==> config.mk <==
export PLATFORM = ihp-sg13g2
export DESIGN_NAME = acc_exec_flat
export DESIGN_NICKNAME = d
export VERILOG_FILES = /design/src/rtl/acc_exec_if.sv /design/src/rtl/acc_exec.sv /design/src/flat_wrapper.sv
export SDC_FILE = /design/constraint.sdc
export NUM_CORES = 1
export LEC_CHECK = 0
export BUFFER_PORTS_ARGS = -buffer_cell sg13g2_buf_2
export CORE_UTILIZATION = 45
export CTS_BUF_LIST = sg13g2_buf_4 sg13g2_buf_8
export DETAILED_ROUTE_END_ITERATION = 8
export HOLD_SLACK_MARGIN = 0.12
export PLACE_DENSITY_LB_ADDON = 0.08
export SLEW_MARGIN = 20
export SYNTH_ARGS = -nofsm -noshare
export SYNTH_HDL_FRONTEND = slang
export SYNTH_SLANG_ARGS = --single-unit
==> constraint.sdc <==
create_clock -name clk -period 3.21 [get_ports clk]
set_clock_uncertainty 0.05 [all_clocks]
set_input_delay 0.4815 -clock clk [delete_from_list [all_inputs] [get_ports clk]]
set_output_delay 0.4815 -clock clk [all_outputs]
set_load 0.01 [all_outputs]
==> src/rtl/acc_exec_if.sv <==
// Signal bundle between the accumulator sequencer, its requester and the SAP-2 ALU.
// slave is the sequencer side; master is the requester/ALU side.
interface acc_exec_if;
    logic       start;
    logic [3:0] op;
    logic [7:0] operand;
    logic       use_carry;
    logic       acc_load;
    logic [7:0] alu_out;
    logic       alu_cout;
    logic [7:0] alu_a;
    logic [7:0] alu_b;
    logic       alu_cin;
    logic [3:0] alu_op;
    logic [7:0] acc;
    logic       flag_c;
    logic       flag_z;
    logic       flag_s;
    logic       busy;
    logic       done;

    modport slave (
        input  start, op, operand, use_carry, acc_load, alu_out, alu_cout,
        output alu_a, alu_b, alu_cin, alu_op, acc, flag_c, flag_z, flag_s, busy, done
    );

    modport master (
        output start, op, operand, use_carry, acc_load, alu_out, alu_cout,
        input  alu_a, alu_b, alu_cin, alu_op, acc, flag_c, flag_z, flag_s, busy, done
    );
endinterface

==> src/rtl/acc_exec.sv <==
// Accumulator/flags sequencer around the SAP-2 combinational ALU: owns ACC, TMP and C/Z/S,
// and runs each operation through IDLE -> EXEC -> CAPT -> WB with a one-cycle done pulse.
module acc_exec (
    input  logic       clk,
    input  logic       rst,
    acc_exec_if.slave  bus
);

    typedef enum logic [1:0] {
        IDLE = 2'd0,
        EXEC = 2'd1,
        CAPT = 2'd2,
        WB   = 2'd3
    } state_e;

    typedef enum logic [3:0] {
        OP_ADD   = 4'h0,
        OP_SUB   = 4'h1,
        OP_AND   = 4'h2,
        OP_OR    = 4'h3,
        OP_XOR   = 4'h4,
        OP_NOT   = 4'h5,
        OP_INC   = 4'h6,
        OP_DEC   = 4'h7,
        OP_RAL   = 4'h8,
        OP_RAR   = 4'h9,
        OP_PASSA = 4'hA,
        OP_PASSB = 4'hB
    } op_e;

    state_e     state_q, state_d;
    logic [7:0] acc_q, acc_d;
    logic [7:0] tmp_q, tmp_d;
    logic [7:0] res_q, res_d;
    logic       rcy_q, rcy_d;
    logic       c_q, c_d;
    logic       z_q, z_d;
    logic       s_q, s_d;
    logic       cin_q, cin_d;
    logic [3:0] op_q, op_d;
    logic       busy_q, busy_d;
    logic       done_q, done_d;

    logic       res_zero;
    logic       res_sign;

    assign res_zero = (res_q == 8'h00);
    assign res_sign = res_q[7];

    always_comb begin
        // NOTE: every next-state value defaults to its current register first, so no branch
        // below can leave a signal unassigned and infer a latch.
        state_d = state_q;
        acc_d   = acc_q;
        tmp_d   = tmp_q;
        res_d   = res_q;
        rcy_d   = rcy_q;
        c_d     = c_q;
        z_d     = z_q;
        s_d     = s_q;
        cin_d   = cin_q;
        op_d    = op_q;
        done_d  = 1'b0;

        unique case (state_q)
            IDLE: begin
                if (bus.start) begin
                    tmp_d   = bus.operand;
                    op_d    = bus.op;
                    state_d = EXEC;
                    case (bus.op)
                        OP_ADD, OP_SUB: cin_d = c_q & bus.use_carry;
                        OP_RAL, OP_RAR: cin_d = c_q;
                        default:        cin_d = 1'b0;
                    endcase
                end else if (bus.acc_load) begin
                    acc_d = bus.operand;
                end
            end

            // ALU inputs are held for this whole cycle before the result is sampled.
            EXEC: state_d = CAPT;

            CAPT: begin
                res_d   = bus.alu_out;
                rcy_d   = bus.alu_cout;
                state_d = WB;
            end

            WB: begin
                done_d  = 1'b1;
                state_d = IDLE;
                case (op_q)
                    OP_ADD, OP_SUB: begin
                        acc_d = res_q;
                        c_d   = rcy_q;
                        z_d   = res_zero;
                        s_d   = res_sign;
                    end
                    OP_AND, OP_OR, OP_XOR: begin
                        acc_d = res_q;
                        c_d   = 1'b0;
                        z_d   = res_zero;
                        s_d   = res_sign;
                    end
                    OP_INC, OP_DEC: begin
                        acc_d = res_q;
                        z_d   = res_zero;
                        s_d   = res_sign;
                    end
                    OP_RAL, OP_RAR: begin
                        acc_d = res_q;
                        c_d   = rcy_q;
                    end
                    OP_NOT, OP_PASSB: acc_d = res_q;
                    // PASS A and the unassigned opcodes still complete but change nothing.
                    default: ;
                endcase
            end

            default: state_d = IDLE;
        endcase

        busy_d = (state_d != IDLE);
    end

    // NOTE: state registers use non-blocking assignments so every flop samples the
    // pre-edge value of every other flop, independent of process evaluation order.
    always_ff @(posedge clk or posedge rst) begin
        if (rst) begin
            state_q <= IDLE;
            acc_q   <= 8'h00;
            tmp_q   <= 8'h00;
            res_q   <= 8'h00;
            rcy_q   <= 1'b0;
            c_q     <= 1'b0;
            z_q     <= 1'b0;
            s_q     <= 1'b0;
            cin_q   <= 1'b0;
            op_q    <= OP_PASSA;
            busy_q  <= 1'b0;
            done_q  <= 1'b0;
        end else begin
            state_q <= state_d;
            acc_q   <= acc_d;
            tmp_q   <= tmp_d;
            res_q   <= res_d;
            rcy_q   <= rcy_d;
            c_q     <= c_d;
            z_q     <= z_d;
            s_q     <= s_d;
            cin_q   <= cin_d;
            op_q    <= op_d;
            busy_q  <= busy_d;
            done_q  <= done_d;
        end
    end

    assign bus.alu_a   = acc_q;
    assign bus.alu_b   = tmp_q;
    assign bus.alu_cin = cin_q;
    assign bus.alu_op  = op_q;
    assign bus.acc     = acc_q;
    assign bus.flag_c  = c_q;
    assign bus.flag_z  = z_q;
    assign bus.flag_s  = s_q;
    assign bus.busy    = busy_q;
    assign bus.done    = done_q;

endmodule

==> src/flat_wrapper.sv <==
// flat-port wrapper written by rule: the top's interface ports become plain ports
module acc_exec_flat 
  (clk, rst, bus_start, bus_op, bus_operand, bus_use_carry, bus_acc_load, bus_alu_out, bus_alu_cout, bus_alu_a, bus_alu_b, bus_alu_cin, bus_alu_op, bus_acc, bus_flag_c, bus_flag_z, bus_flag_s, bus_busy, bus_done);
  acc_exec_if bus_i ();
  input  logic clk;
  input  logic rst;
  input wire logic [$bits(bus_i.start)-1:0] bus_start;
  input wire logic [$bits(bus_i.op)-1:0] bus_op;
  input wire logic [$bits(bus_i.operand)-1:0] bus_operand;
  input wire logic [$bits(bus_i.use_carry)-1:0] bus_use_carry;
  input wire logic [$bits(bus_i.acc_load)-1:0] bus_acc_load;
  input wire logic [$bits(bus_i.alu_out)-1:0] bus_alu_out;
  input wire logic [$bits(bus_i.alu_cout)-1:0] bus_alu_cout;
  output wire logic [$bits(bus_i.alu_a)-1:0] bus_alu_a;
  output wire logic [$bits(bus_i.alu_b)-1:0] bus_alu_b;
  output wire logic [$bits(bus_i.alu_cin)-1:0] bus_alu_cin;
  output wire logic [$bits(bus_i.alu_op)-1:0] bus_alu_op;
  output wire logic [$bits(bus_i.acc)-1:0] bus_acc;
  output wire logic [$bits(bus_i.flag_c)-1:0] bus_flag_c;
  output wire logic [$bits(bus_i.flag_z)-1:0] bus_flag_z;
  output wire logic [$bits(bus_i.flag_s)-1:0] bus_flag_s;
  output wire logic [$bits(bus_i.busy)-1:0] bus_busy;
  output wire logic [$bits(bus_i.done)-1:0] bus_done;
  assign bus_i.start = bus_start;
  assign bus_i.op = bus_op;
  assign bus_i.operand = bus_operand;
  assign bus_i.use_carry = bus_use_carry;
  assign bus_i.acc_load = bus_acc_load;
  assign bus_i.alu_out = bus_alu_out;
  assign bus_i.alu_cout = bus_alu_cout;
  assign bus_alu_a = bus_i.alu_a;
  assign bus_alu_b = bus_i.alu_b;
  assign bus_alu_cin = bus_i.alu_cin;
  assign bus_alu_op = bus_i.alu_op;
  assign bus_acc = bus_i.acc;
  assign bus_flag_c = bus_i.flag_c;
  assign bus_flag_z = bus_i.flag_z;
  assign bus_flag_s = bus_i.flag_s;
  assign bus_busy = bus_i.busy;
  assign bus_done = bus_i.done;
  acc_exec u_core (.clk(clk), .rst(rst), .bus(bus_i));
endmodule
=== Word-level counts from Yosys, hierarchy flattened ===
Index checks and enable logic that the tools add are counted.

* Bits in registers: 37
* Input bits: 26
* Logic and storage cells: 58

* Equal/unequal tests: 19
* Mux-type cells: 9
* Bitwise operators: 1
* Reductions and logical operators: 17

{| class="wikitable"
|+ Operators by type and width
! cell !! number
|-
| $mux W8 || 3
|-
| $eq A4 B4 Y1 const B || 5
|-
| $eq A4 B3 Y1 const B || 4
|-
| $pmux W8 S2 || 1
|-
| $reduce_or A11 Y1 || 1
|-
| $eq A4 B1 Y1 const B || 2
|-
| $eq A4 B2 Y1 const B || 2
|-
| $logic_not A4 Y1 || 2
|-
| $logic_not A8 Y1 || 1
|-
| $pmux W2 S4 || 1
|-
| $reduce_or A7 Y1 || 1
|-
| $ne A2 B2 Y1 const B || 3
|-
| $reduce_and A2 Y1 || 3
|-
| $reduce_bool A2 Y1 || 3
|-
| $eq A2 B2 Y1 const B || 2
|-
| $pmux W1 S2 || 2
|-
| $reduce_and A4 Y1 || 1
|-
| $reduce_or A2 Y1 || 2
|-
| $reduce_or A4 Y1 || 1
|-
| $reduce_or A3 Y1 || 1
|-
| $eq A2 B1 Y1 const B || 1
|-
| $logic_not A2 Y1 || 1
|-
| $mux W2 || 1
|-
| $and A1 B1 Y1 || 1
|-
| $mux W1 || 1
|}

=== Depth between registers and ports, before layout ===
Gate-level depths: netlist of run 1.

* Word-level depth: 4
* Mapped depth: 6
* Gate-level depth less buffers: 4

=== Worst setup path after synthesis of run 1 ===
Ideal clock, no wire load.

* Path kind: input to register
* Start: input bus_start
* End: register u_core.acc_q[0] (netlist: u_core.bus.acc[0])
* Library setup time: 122 ps
* Data arrival time: 943 ps
* Setup slack: 2095 ps
* Cell stages on the path: 4
* Buffers on the path: 1
* Cells stage by stage: nand3b_1 a22oi_1 buf_8 mux2_1

* Cells in the longest elaborated chain, start to end: 2

{| class="wikitable"
|+ RTL lines
! element !! RTL line !! RTL
|-
| from (decl) || flat_wrapper.sv:7 || <nowiki>input wire logic [$bits(bus_i.start)-1:0] bus_start;</nowiki>
|-
| $ne A2 B2 Y1 (no source line) || - ||
|-
| $reduce_and A4 Y1 (no source line) || - ||
|-
| to (signal assigned) || acc_exec.sv:132 || <nowiki>acc_q <= 8'h00;</nowiki>
|-
| to (signal assigned) || acc_exec.sv:145 || <nowiki>acc_q <= acc_d;</nowiki>
|-
| to (decl) || acc_exec.sv:32 || <nowiki>logic [7:0] acc_q, acc_d;</nowiki>
|}

Every way passes these cells.
A chain may end at the register's enable or synchronous reset.

=== Worst setup path in the final report of run 1 ===
* Start: register u_core.state_q[0]
* End: register u_core.acc_q[2] (netlist: u_core.bus.acc[2])

* Cells in the longest elaborated chain, start to end: 3

{| class="wikitable"
|+ RTL lines
! element !! RTL line !! RTL
|-
| from (decl) || acc_exec.sv:31 || <nowiki>state_e state_q, state_d;</nowiki>
|-
| from (signal assigned) || acc_exec.sv:144 || <nowiki>state_q <= state_d;</nowiki>
|-
| $eq A2 B2 Y1 or $logic_not A2 Y1 (tied branches) || acc_exec.sv:65 || <nowiki>unique case (state_q)</nowiki>
|-
| $ne A2 B2 Y1 (no source line) or $reduce_bool A2 Y1 (tied branches) || - ||
|-
| $reduce_and A4 Y1 (no source line) || - ||
|}

Several ways; a longest one is shown, not always the timed one.

==> results.txt, run 1 <==
----------------------------------------------------
[Status]
  Run status ... complete, no violations

[Placement]
  Post-place setup slack ... 1710 ps
  Routability Congestion ... 0.503
  Total of buffers placed on input and output ports ... 59
  Detailed placer's ending HPWL ... 4350 um
  Placed Instance Area ... 3400 um^2

[Worst setup path]
  Type of destination of the critical path ... register
  CP Class ... register to register
  R2R Path Start ... u_core.state_q[0]
  Reg2reg path depth ... 5
  R2R setup slack ... 1800 ps
  Data required time at the worst endpoint ... 3270 ps
  Worst flop-to-flop path endpoint ... u_core.bus.acc[2]
  Setup crit start kind ... register
  Crit path arrival time ... 1470 ps
  Critical path fanouts, max ... 8

[STA]
  Final Worst Setup Slack ... 1800 ps
  Setup tns final ... 0 ps
  Pins over their fanout limit ... 0
  Count of final setup violators ... 0
  Setup repair after global routing missed its margin ... false
  Crit share post-route ... 0.440
  Pin slew with the least headroom to its limit ... 482 ps
  Fmax achieved ... 0.708 GHz
  Max-slew violation count ... 0
  Worst-case headroom to the max-slew limit ... 0.808
  Hold Vio Cnt, Final ... 0
  Final critical delay including setup and external delays ... 1410 ps

[Global routing]
  Most Used Layer, Global Route ... Metal2
  All-layer global routing usage ... 0.0583
  Maximum number of pins on one net before global-route repair ... 9
  Antenna violations before repair ... 0
  Metal4 usage ... 0
  GR Layer Usage Metal2 ... 0.147
  Number of global-route vias before repair ... 1231
  Overflow left after global routing ... 0
  Wire length of the first global-routing pass ... 8420 um
  Metal3 layer usage reported by global route ... 0.0926

[CTS]
  Clock Pin Slew Worst Setup and Hold Paths ... 40 ps
  Clock root buffer ... sg13g2_buf_4
  Clock tree from TritonCTS ... built
  Worst-skew pair later-pin latency ... 220 ps
  Sinks on the clock net ... 37
  Number of buffers created by CTS ... 9
  Deepest clock path buffer count ... 2
  Number of resized instances in the post-cts repair step ... 0
  Quantity of hold-fixing buffers added after cts ... 0
  CTS H-tree depth ... 3
  Postcts setup bufs ... 0

[Drt]
  Residual DRC ... 0
  Final WL ... 5520 um
  Pre-antenna DRT Iters ... 5
  Average via count per standard cell ... 5.76
  Avg WL per Cell ... 29.2 um
  Number of DRC markers after the initial detailed-route iteration ... 58
  Count of nets left with antenna violations after detail routing ... 0
  DR vias ... 1088

[Die]
  Die width ... 116 um
  I/O pins ... 60
  Vertical die dimension ... 116 um
  Initial Utilization ... 0.483
  Core Footprint ... 6060 um^2
  Row Count ... 20
  DIE AREA ... 13400 um^2
  Tap cell count ... 0

[Cells and area]
  Final antenna diode count ... 0
  Ratio of cells with drive above 1 in the final layout ... 0.370
  Area delta synth->final ... 21.1%
  Post-Layout Inst Area ... 3550 um^2
  Number of filler cells placed in the layout ... 324
  Post-layout nets ... 214

[Yosys]
  Cell variety after synth ... 23
  #FFs+latches synth ... 37
  Leading cell types by count after synthesis ... sg13g2_dfrbpq_1, sg13g2_mux2_1, sg13g2_buf_1, sg13g2_inv_1, sg13g2_o21ai_1
  Mean instance size in the synthesized netlist ... 24.0 um^2
  Biggest area contributors in the synthesized netlist ... sg13g2_dfrbpq_1, sg13g2_mux2_1, sg13g2_buf_1
  Post-synthesis cell area ... 2930 um^2
  Cell taking the most area after synthesis ... sg13g2_dfrbpq_1
  Proportion of netlist area held by the largest area contributor ... 0.619
  Synth Warn # ... 1
  Most instantiated flip-flop cell in the synthesis netlist ... sg13g2_dfrbpq_1
  Cells after Synth ... 122
  Nets in the synthesized netlist ... 148
  Sequential cell area fraction in the yosys report ... 0.619

[Power]
  Reported leakage power ... 180 nW
  Switching Power ... 0.435 mW
  Switching Share ... 0.241
  P per Cell Area ... 508 nW/um^2
  Fraction of power consumed by the clock network ... 0.117
  Sequential fraction of design power ... 0.578
  Cell Int Power ... 1.37 mW
  Logic pwr share ... 0.305
  Largest voltage drop on the vdd net ... 3.06 mV

[Worst hold path]
  Hold path depth ... 2
  Worst-case hold path end point ... u_core.bus.alu_cin
  Tightest Hold Check Type ... register to register
  Start point of the worst hold path ... u_core.bus.alu_cin

[Job]
  Max Cap Viol ... 0

----------------------------------------------------
-- power by group through the flow --
stage	Sequential [mW]	Combinational [mW]	Clock, mW
3_3_place_gp	1.04	0.557	0
6_report	1.04	0.550	0.211
5_1_grt	1.06	0.604	0.231
2_1_floorplan	1.05	0.362	0
3_5_place_dp	1.05	0.563	0
4_1_cts	1.04	0.564	0.214
-- cells by family after synthesis --
kind of cell / count (synthesis) / synth area share
AND/OR/NAND/NOR: 18 / 0.0564
XOR/XNOR: 1 / 0.00496
buffers and inverters: 19 / 0.0551
multiplexers: 37 / 0.229
AO/OA/AOI/OAI: 10 / 0.0353
flip-flops: 37 / 0.619
-- area by class of cell --
cell class,instances,area [um^2],share of cell area
sequential,37,1810,0.511
clock buffer,9,131,0.0368
multi-input combinational,66,954,0.269
clock inverter,3,16.3,0.00460
inverter,6,32.7,0.00921
timing repair buffer,68,601,0.169
-- flip-flops by register name (all words and copies together), names as in the netlist --
signal              cells
u_core.bus.acc          8
u_core.bus.alu_b        8
u_core.res_q            8
u_core.bus.alu_op       4
u_core.state_q          2
u_core.bus.alu_cin      1
u_core.bus.busy         1
u_core.bus.done         1
u_core.bus.flag_c       1
u_core.bus.flag_s       1
u_core.bus.flag_z       1
u_core.rcy_q            1
-- worst max-delay path by stage --
stage,slack [ps],from,cells past startpoint,end
3_3_place_gp,1720,bus_start,4,u_core.bus.acc[0]
2_1_floorplan,1830,rst,1,u_core.bus.acc[0]
4_1_cts,1770,u_core.state_q[0],5,u_core.bus.acc[3]
3_5_place_dp,1710,bus_start,4,u_core.bus.acc[6]
5_1_grt,1680,u_core.state_q[1],5,u_core.bus.acc[3]
6_report,1800,u_core.state_q[0],5,u_core.bus.acc[2]
-- layer usage --
layer	up-vias	wire (um)
Metal1	579	-
Metal2	491	2960
Metal3	14	2470
Metal4	4	80
Metal5	-	9
-- worst max-delay path: stages, from the launching register on --
cell             delay (ps)
sg13g2_dfrbpq_1         220
sg13g2_nand2_2          110
sg13g2_buf_1            220
sg13g2_nor2_1            70
sg13g2_a22oi_1          390
sg13g2_mux2_1           250
-- layout by cell type, fill, tap and decap left out, types with 2 or more instances in the layout --
cell type	count
sg13g2_nand2_1	4
sg13g2_buf_2	59
sg13g2_nand2b_1	2
sg13g2_mux2_1	37
sg13g2_a22oi_1	2
sg13g2_inv_1	9
sg13g2_nor3_1	2
sg13g2_dfrbpq_1	37
sg13g2_nor4_1	2
sg13g2_nand3_1	2
sg13g2_buf_4	9
sg13g2_o21ai_1	6
sg13g2_buf_1	9
-- through the flow --
stage	instances	hold WS, ps	power [mW]	util
finish	189	237	1.80	0.585
CTS	189	243	1.82	0.585
detailed placement	177	232	1.61	0.561
global route	189	265	1.90	0.585
global placement	177	221	1.60	0.561
floorplan	122	237	1.41	-
(Power assumes the default switching activity.)
==> run 2, diff against run 1 <==
Clock period 3.21 ns to 1.1 ns, I/O delays scaled along.
==> run 2 against run 1 <==
  * Critical path depth did not move
  * Fmax rose by 39%
  * Sequential cell count is the same
  * Worst setup slack worse by 1700 ps
  * Cell count is 15% higher
  * Register-to-register slack worse by 1700 ps
  * Sequential share of layout area down 5.6 points
  * Die area stayed put
  * Critical endpoint is now u_core.bus.flag_s
==> results.txt, run 2 (same netlist as run 1, synthesis figures left out) <==
----------------------------------------------------
[Status]
  Run status ... complete, no violations

[Placement]
  Routability Congestion ... 0.504
  Total of buffers placed on input and output ports ... 59
  Number of placed cells counting well taps ... 183
  Post-place setup slack ... 38.8 ps
  Detailed placer's ending HPWL ... 4490 um

[Worst setup path]
  Critical path, cell by cell ... nand2_2, buf_2, inv_1, nand3_1, mux2_1
  Crit path largest cell delay ... 230 ps
  Type of destination of the critical path ... register
  Data required time at the worst endpoint ... 1150 ps
  CP Class ... register to register
  Max stage delay cell, worst path ... sg13g2_dfrbpq_1
  Crit path arrival time ... 1070 ps
  Setup crit start kind ... register
  Critical path fanouts, max ... 7

[Global routing]
  Antenna violations before repair ... 0
  All-layer global routing usage ... 0.0622
  Number of global-route vias before repair ... 1314
  Wire length of the first global-routing pass ... 9010 um
  Maximum number of pins on one net before global-route repair ... 9
  Overflow left after global routing ... 0

[Cells and area]
  Area delta synth->final ... 36.2%
  Post-layout nets ... 243
  Final antenna diode count ... 0
  Ratio of cells with drive above 1 in the final layout ... 0.358
  Leading cell type in the layout, fill and taps excluded ... sg13g2_buf_2
  Final Core Density ... 0.658
  Leading cell types in the layout, fill and taps excluded ... sg13g2_buf_2, sg13g2_mux2_1, sg13g2_dfrbpq_1, sg13g2_dlygate4sd3_1, sg13g2_buf_4
  Cell Count, Final, Fillers Out ... 218

[STA]
  Crit share post-route ... 0.925
  Fmax achieved ... 0.983 GHz
  Worst-case headroom to the max-slew limit ... 0.911
  Final Worst Setup Slack ... 82.8 ps
  Hold Vio Cnt, Final ... 0
  Pins over their fanout limit ... 0
  Setup tns final ... 0 ps
  Pin slew with the least headroom to its limit ... 223 ps
  Hold Worst Slack ... 139 ps
  Max-slew violation count ... 0
  Count of final setup violators ... 0
  Setup repair after global routing missed its margin ... false
  Final critical delay including setup and external delays ... 1020 ps

[Power]
  Logic pwr share ... 0.322
  Reported leakage power ... 161 nW
  Sequential fraction of design power ... 0.563
  Fraction of power consumed by the clock network ... 0.115
  Cell Int Power ... 4.08 mW
  Switching Share ... 0.241
  P per Cell Area ... 1350 nW/um^2
  Largest voltage drop on the vdd net ... 6.74 mV
  Switching Power ... 1.30 mW

[CTS]
  Deepest clock path buffer count ... 2
  Clock tree from TritonCTS ... built
  CTS H-tree depth ... 3
  Sinks on the clock net ... 37
  Worst-skew pair later-pin latency ... 220 ps
  Clock Pin Slew Worst Setup and Hold Paths ... 40 ps
  Number of buffers created by CTS ... 9
  Clock root buffer ... sg13g2_buf_4

[Die]
  Row Count ... 20
  Initial Utilization ... 0.483
  DIE AREA ... 13400 um^2
  Vertical die dimension ... 116 um
  Core Footprint ... 6060 um^2
  I/O pins ... 60
  Die width ... 116 um
  Tap cell count ... 0

[Job]
  Max Cap Viol ... 0

[Worst hold path]
  Tightest Hold Check Type ... input port to register

[Drt]
  Pre-antenna DRT Iters ... 4
  Count of nets left with antenna violations after detail routing ... 0
  Average via count per standard cell ... 5.41
  Avg WL per Cell ... 26.7 um
  Final WL ... 5830 um
  Residual DRC ... 0
  Number of DRC markers after the initial detailed-route iteration ... 58
  DR vias ... 1179

----------------------------------------------------
## run 2: layout make-up
cell class              count  area, um^2
fillers                   296        2070
flip-flops and latches     37        1810
repair buffers             97        1040
multi-input cells          66         958
clock buffers               9         131
inverters                   6        32.7
clock inverters             3        16.3
## run 2: timing repair
item,4_1_cts,5_1_grt
endpoints found under the setup margin,0,13
resized for setup,0,4
endpoints found under the hold margin,23,0
setup buffers,0,0
hold buffers,23,0
## run 2: worst max-delay path, delay by kind of cell, from the launching register on
kind                   cells  cell delay [ps]
and+or+nand+nor            2              240
DFF                        1              230
buffers and inverters      2              190
muxes                      1              180
## run 2: layer usage
layer | routed length (um) | share of wire | global-route usage
Metal5 | 0 | 0 | 0
Metal2 | 3270 | 0.56 | 0.164
Metal4 | 40 | 0.0069 | 0
Metal3 | 2520 | 0.43 | 0.0945
## run 2: power by group through the flow
stage               logic, mW  clock network, mW  registers [mW]
floorplan                1.06                  0            3.06
global placement         1.68                  0            3.03
finish                   1.73              0.621            3.03
global route             1.90              0.684            3.09
CTS                      1.75              0.634            3.03
detailed placement       1.70                  0            3.05
## run 2: per-stage QoR
stage          instance area (um^2)  total power [mW]
2_1_floorplan                  2930              4.12
3_3_place_gp                   3460              4.71
3_5_place_dp                   3460              4.75
4_1_cts                        3980              5.42
5_1_grt                        3990              5.67
6_report                       3990              5.38
## run 2: final timing paths
check,to,slack [ps],startpoint,depth (start not counted)
min reg2reg,u_core.bus.alu_cin,230,u_core.bus.alu_cin,2
min,u_core.bus.alu_op[1],140,bus_start,3
max reg2reg,u_core.bus.flag_s,80,u_core.state_q[0],5
min in group asynchronous,u_core.bus.alu_b[2],280,rst,2
max,u_core.bus.flag_s,80,u_core.state_q[0],5
max in group asynchronous,u_core.bus.flag_z,430,rst,3
==> run 3, diff against run 2 <==
Settings changed: CELL_PAD_IN_SITES_DETAIL_PLACEMENT set to 1, CELL_PAD_IN_SITES_GLOBAL_PLACEMENT set to 2, CORE_UTILIZATION 45 to 32.
==> run 3 against run 2 <==
  * Routed wire length is 12% higher
  * Worst setup slack worse by 31 ps
  * Final area rose by 0.46%
  * Die area is 28% higher
==> results.txt, run 3 (same netlist as run 1, synthesis figures left out) <==
----------------------------------------------------
[Die]
  Die width ... 131 um
  DIE AREA ... 17100 um^2
  Tap cell count ... 0
  I/O pins ... 60
  Core Footprint ... 8620 um^2
  Initial Utilization ... 0.340
  Row Count ... 24
  Vertical die dimension ... 131 um

[STA]
  Crit share post-route ... 0.953
  Setup tns final ... 0 ps
  Hold Vio Cnt, Final ... 0
  Worst-case headroom to the max-slew limit ... 0.908
  Hold Worst Slack ... 219 ps
  Count of final setup violators ... 0
  Fmax achieved ... 0.954 GHz
  Pins over their fanout limit ... 0
  Setup repair after global routing missed its margin ... false
  Pin slew with the least headroom to its limit ... 232 ps
  Max-slew violation count ... 0
  Final critical delay including setup and external delays ... 1050 ps

[CTS]
  Deepest clock path buffer count ... 2
  Clock root buffer ... sg13g2_buf_4
  Quantity of hold-fixing buffers added after cts ... 23
  Clock tree from TritonCTS ... built
  Sinks on the clock net ... 37
  Clock Pin Slew Worst Setup and Hold Paths ... 40 ps
  Postcts setup bufs ... 0
  Number of resized instances in the post-cts repair step ... 0
  Number of buffers created by CTS ... 9
  CTS H-tree depth ... 3
  Worst-skew pair later-pin latency ... 230 ps

[Drt]
  DR vias ... 1178
  Final WL ... 6540 um
  Avg WL per Cell ... 30.1 um
  Residual DRC ... 0
  Average via count per standard cell ... 5.43
  Number of DRC markers after the initial detailed-route iteration ... 40
  Pre-antenna DRT Iters ... 4
  Count of nets left with antenna violations after detail routing ... 0
  Routed wire length on Metal4 ... 42 um
  Metal3 wire length ... 2720 um
  Detailed-routing wirelength on Metal2 ... 3780 um

[Worst setup path]
  Crit path arrival time ... 1110 ps
  Worst flop-to-flop path endpoint ... u_core.bus.acc[6]
  Critical path fanouts, max ... 8
  R2R Path Start ... u_core.state_q[1]
  Reg2reg path depth ... 5
  CP Class ... input port to register
  R2R setup slack ... 110 ps
  Data required time at the worst endpoint ... 1160 ps
  Setup crit start kind ... input port
  Type of destination of the critical path ... register

[Cells and area]
  Number of filler cells placed in the layout ... 553
  Area delta synth->final ... 36.8%
  Post-layout nets ... 242
  Leading cell type in the layout, fill and taps excluded ... sg13g2_buf_2
  Leading cell types in the layout, fill and taps excluded ... sg13g2_buf_2, sg13g2_mux2_1, sg13g2_dfrbpq_1, sg13g2_dlygate4sd3_1, sg13g2_buf_4
  Ratio of cells with drive above 1 in the final layout ... 0.355
  Final antenna diode count ... 0

[Job]
  Max Cap Viol ... 0

[Power]
  P per Cell Area ... 1350 nW/um^2
  Sequential fraction of design power ... 0.558
  Logic pwr share ... 0.326
  Reported leakage power ... 302 nW
  Cell Int Power ... 4.10 mW
  Switching Power ... 1.33 mW
  Switching Share ... 0.245
  Largest voltage drop on the vdd net ... 24.4 mV
  Fraction of power consumed by the clock network ... 0.116

[Placement]
  Routability Congestion ... 0.515
  Total of buffers placed on input and output ports ... 59
  Detailed placer's ending HPWL ... 4910 um

[Global routing]
  All-layer global routing usage ... 0.0550
  Antenna violations before repair ... 0
  Metal4 usage ... 0
  Wire length of the first global-routing pass ... 9870 um
  Maximum number of pins on one net before global-route repair ... 9
  Most Used Layer, Global Route ... Metal2
  Metal3 layer usage reported by global route ... 0.0771
  GR Layer Usage Metal2 ... 0.152
  Overflow left after global routing ... 0
  Number of global-route vias before repair ... 1318

[Worst hold path]
  Tightest Hold Check Type ... input port to asynchronous set/reset pin

[Status]
  Run status ... complete, no violations

----------------------------------------------------
-- run 3: changes by cell type in the layout (fill, tap and decap cells not counted), sizes merged --
| cell | change |
|---|---|
| buf | -1 |
-- run 3: area by class of cell --
type	count	area (um^2)	area share
repair buffers	96	1060	0.264
clock inverters	3	16.3	0.00408
flip-flops and latches	37	1810	0.452
inverters	6	32.7	0.00815
multi-input cells	66	954	0.238
clock buffers	9	131	0.0326
-- run 3: how the worst max path moves through the flow --
stage                      startpoint                  end  slack, ps
CTS                         bus_start    u_core.bus.acc[1]         50
finish                      bus_start    u_core.bus.acc[6]         50
global placement    u_core.state_q[1]    u_core.bus.acc[5]        150
detailed placement  u_core.state_q[1]  u_core.bus.alu_b[1]        110
floorplan                         rst    u_core.bus.acc[0]         30
global route                bus_start    u_core.bus.acc[0]         10
-- run 3: layer usage --
| layer | vias to the layer above | share of wire |
|---|---|---|
| Metal5 | - | 0 |
| Metal3 | 12 | 0.42 |
| Metal2 | 528 | 0.58 |
| Metal4 | 0 | 0.0064 |
| Metal1 | 638 | - |
-- run 3: worst max-delay path, cell delays in order --
cell,delay [ps]
sg13g2_dlygate4sd3_1,360
sg13g2_buf_2,90
sg13g2_nand3b_1,100
sg13g2_a22oi_1,120
sg13g2_buf_8,120
sg13g2_mux2_1,160
-- run 3: power by group through the flow --
stage	logic [mW]	clock network [mW]	registers [mW]
5_1_grt	1.93	0.706	3.11
4_1_cts	1.81	0.650	3.05
3_3_place_gp	1.73	0	3.04
2_1_floorplan	1.06	0	3.06
6_report	1.77	0.631	3.03
3_5_place_dp	1.76	0	3.07
-- run 3: per-stage QoR --
| step | util | instance area, um^2 | worst slack [ps] | cells | total power [mW] |
|---|---|---|---|---|---|
| floorplan | - | 2930 | 34.1 | 122 | 4.12 |
| global placement | 0.404 | 3480 | 152 | 182 | 4.77 |
| detailed placement | 0.404 | 3480 | 114 | 182 | 4.82 |
| CTS | 0.465 | 4010 | 53.8 | 217 | 5.51 |
| global route | 0.465 | 4010 | 14.7 | 217 | 5.74 |
| finish | 0.465 | 4010 | 51.7 | 217 | 5.43 |
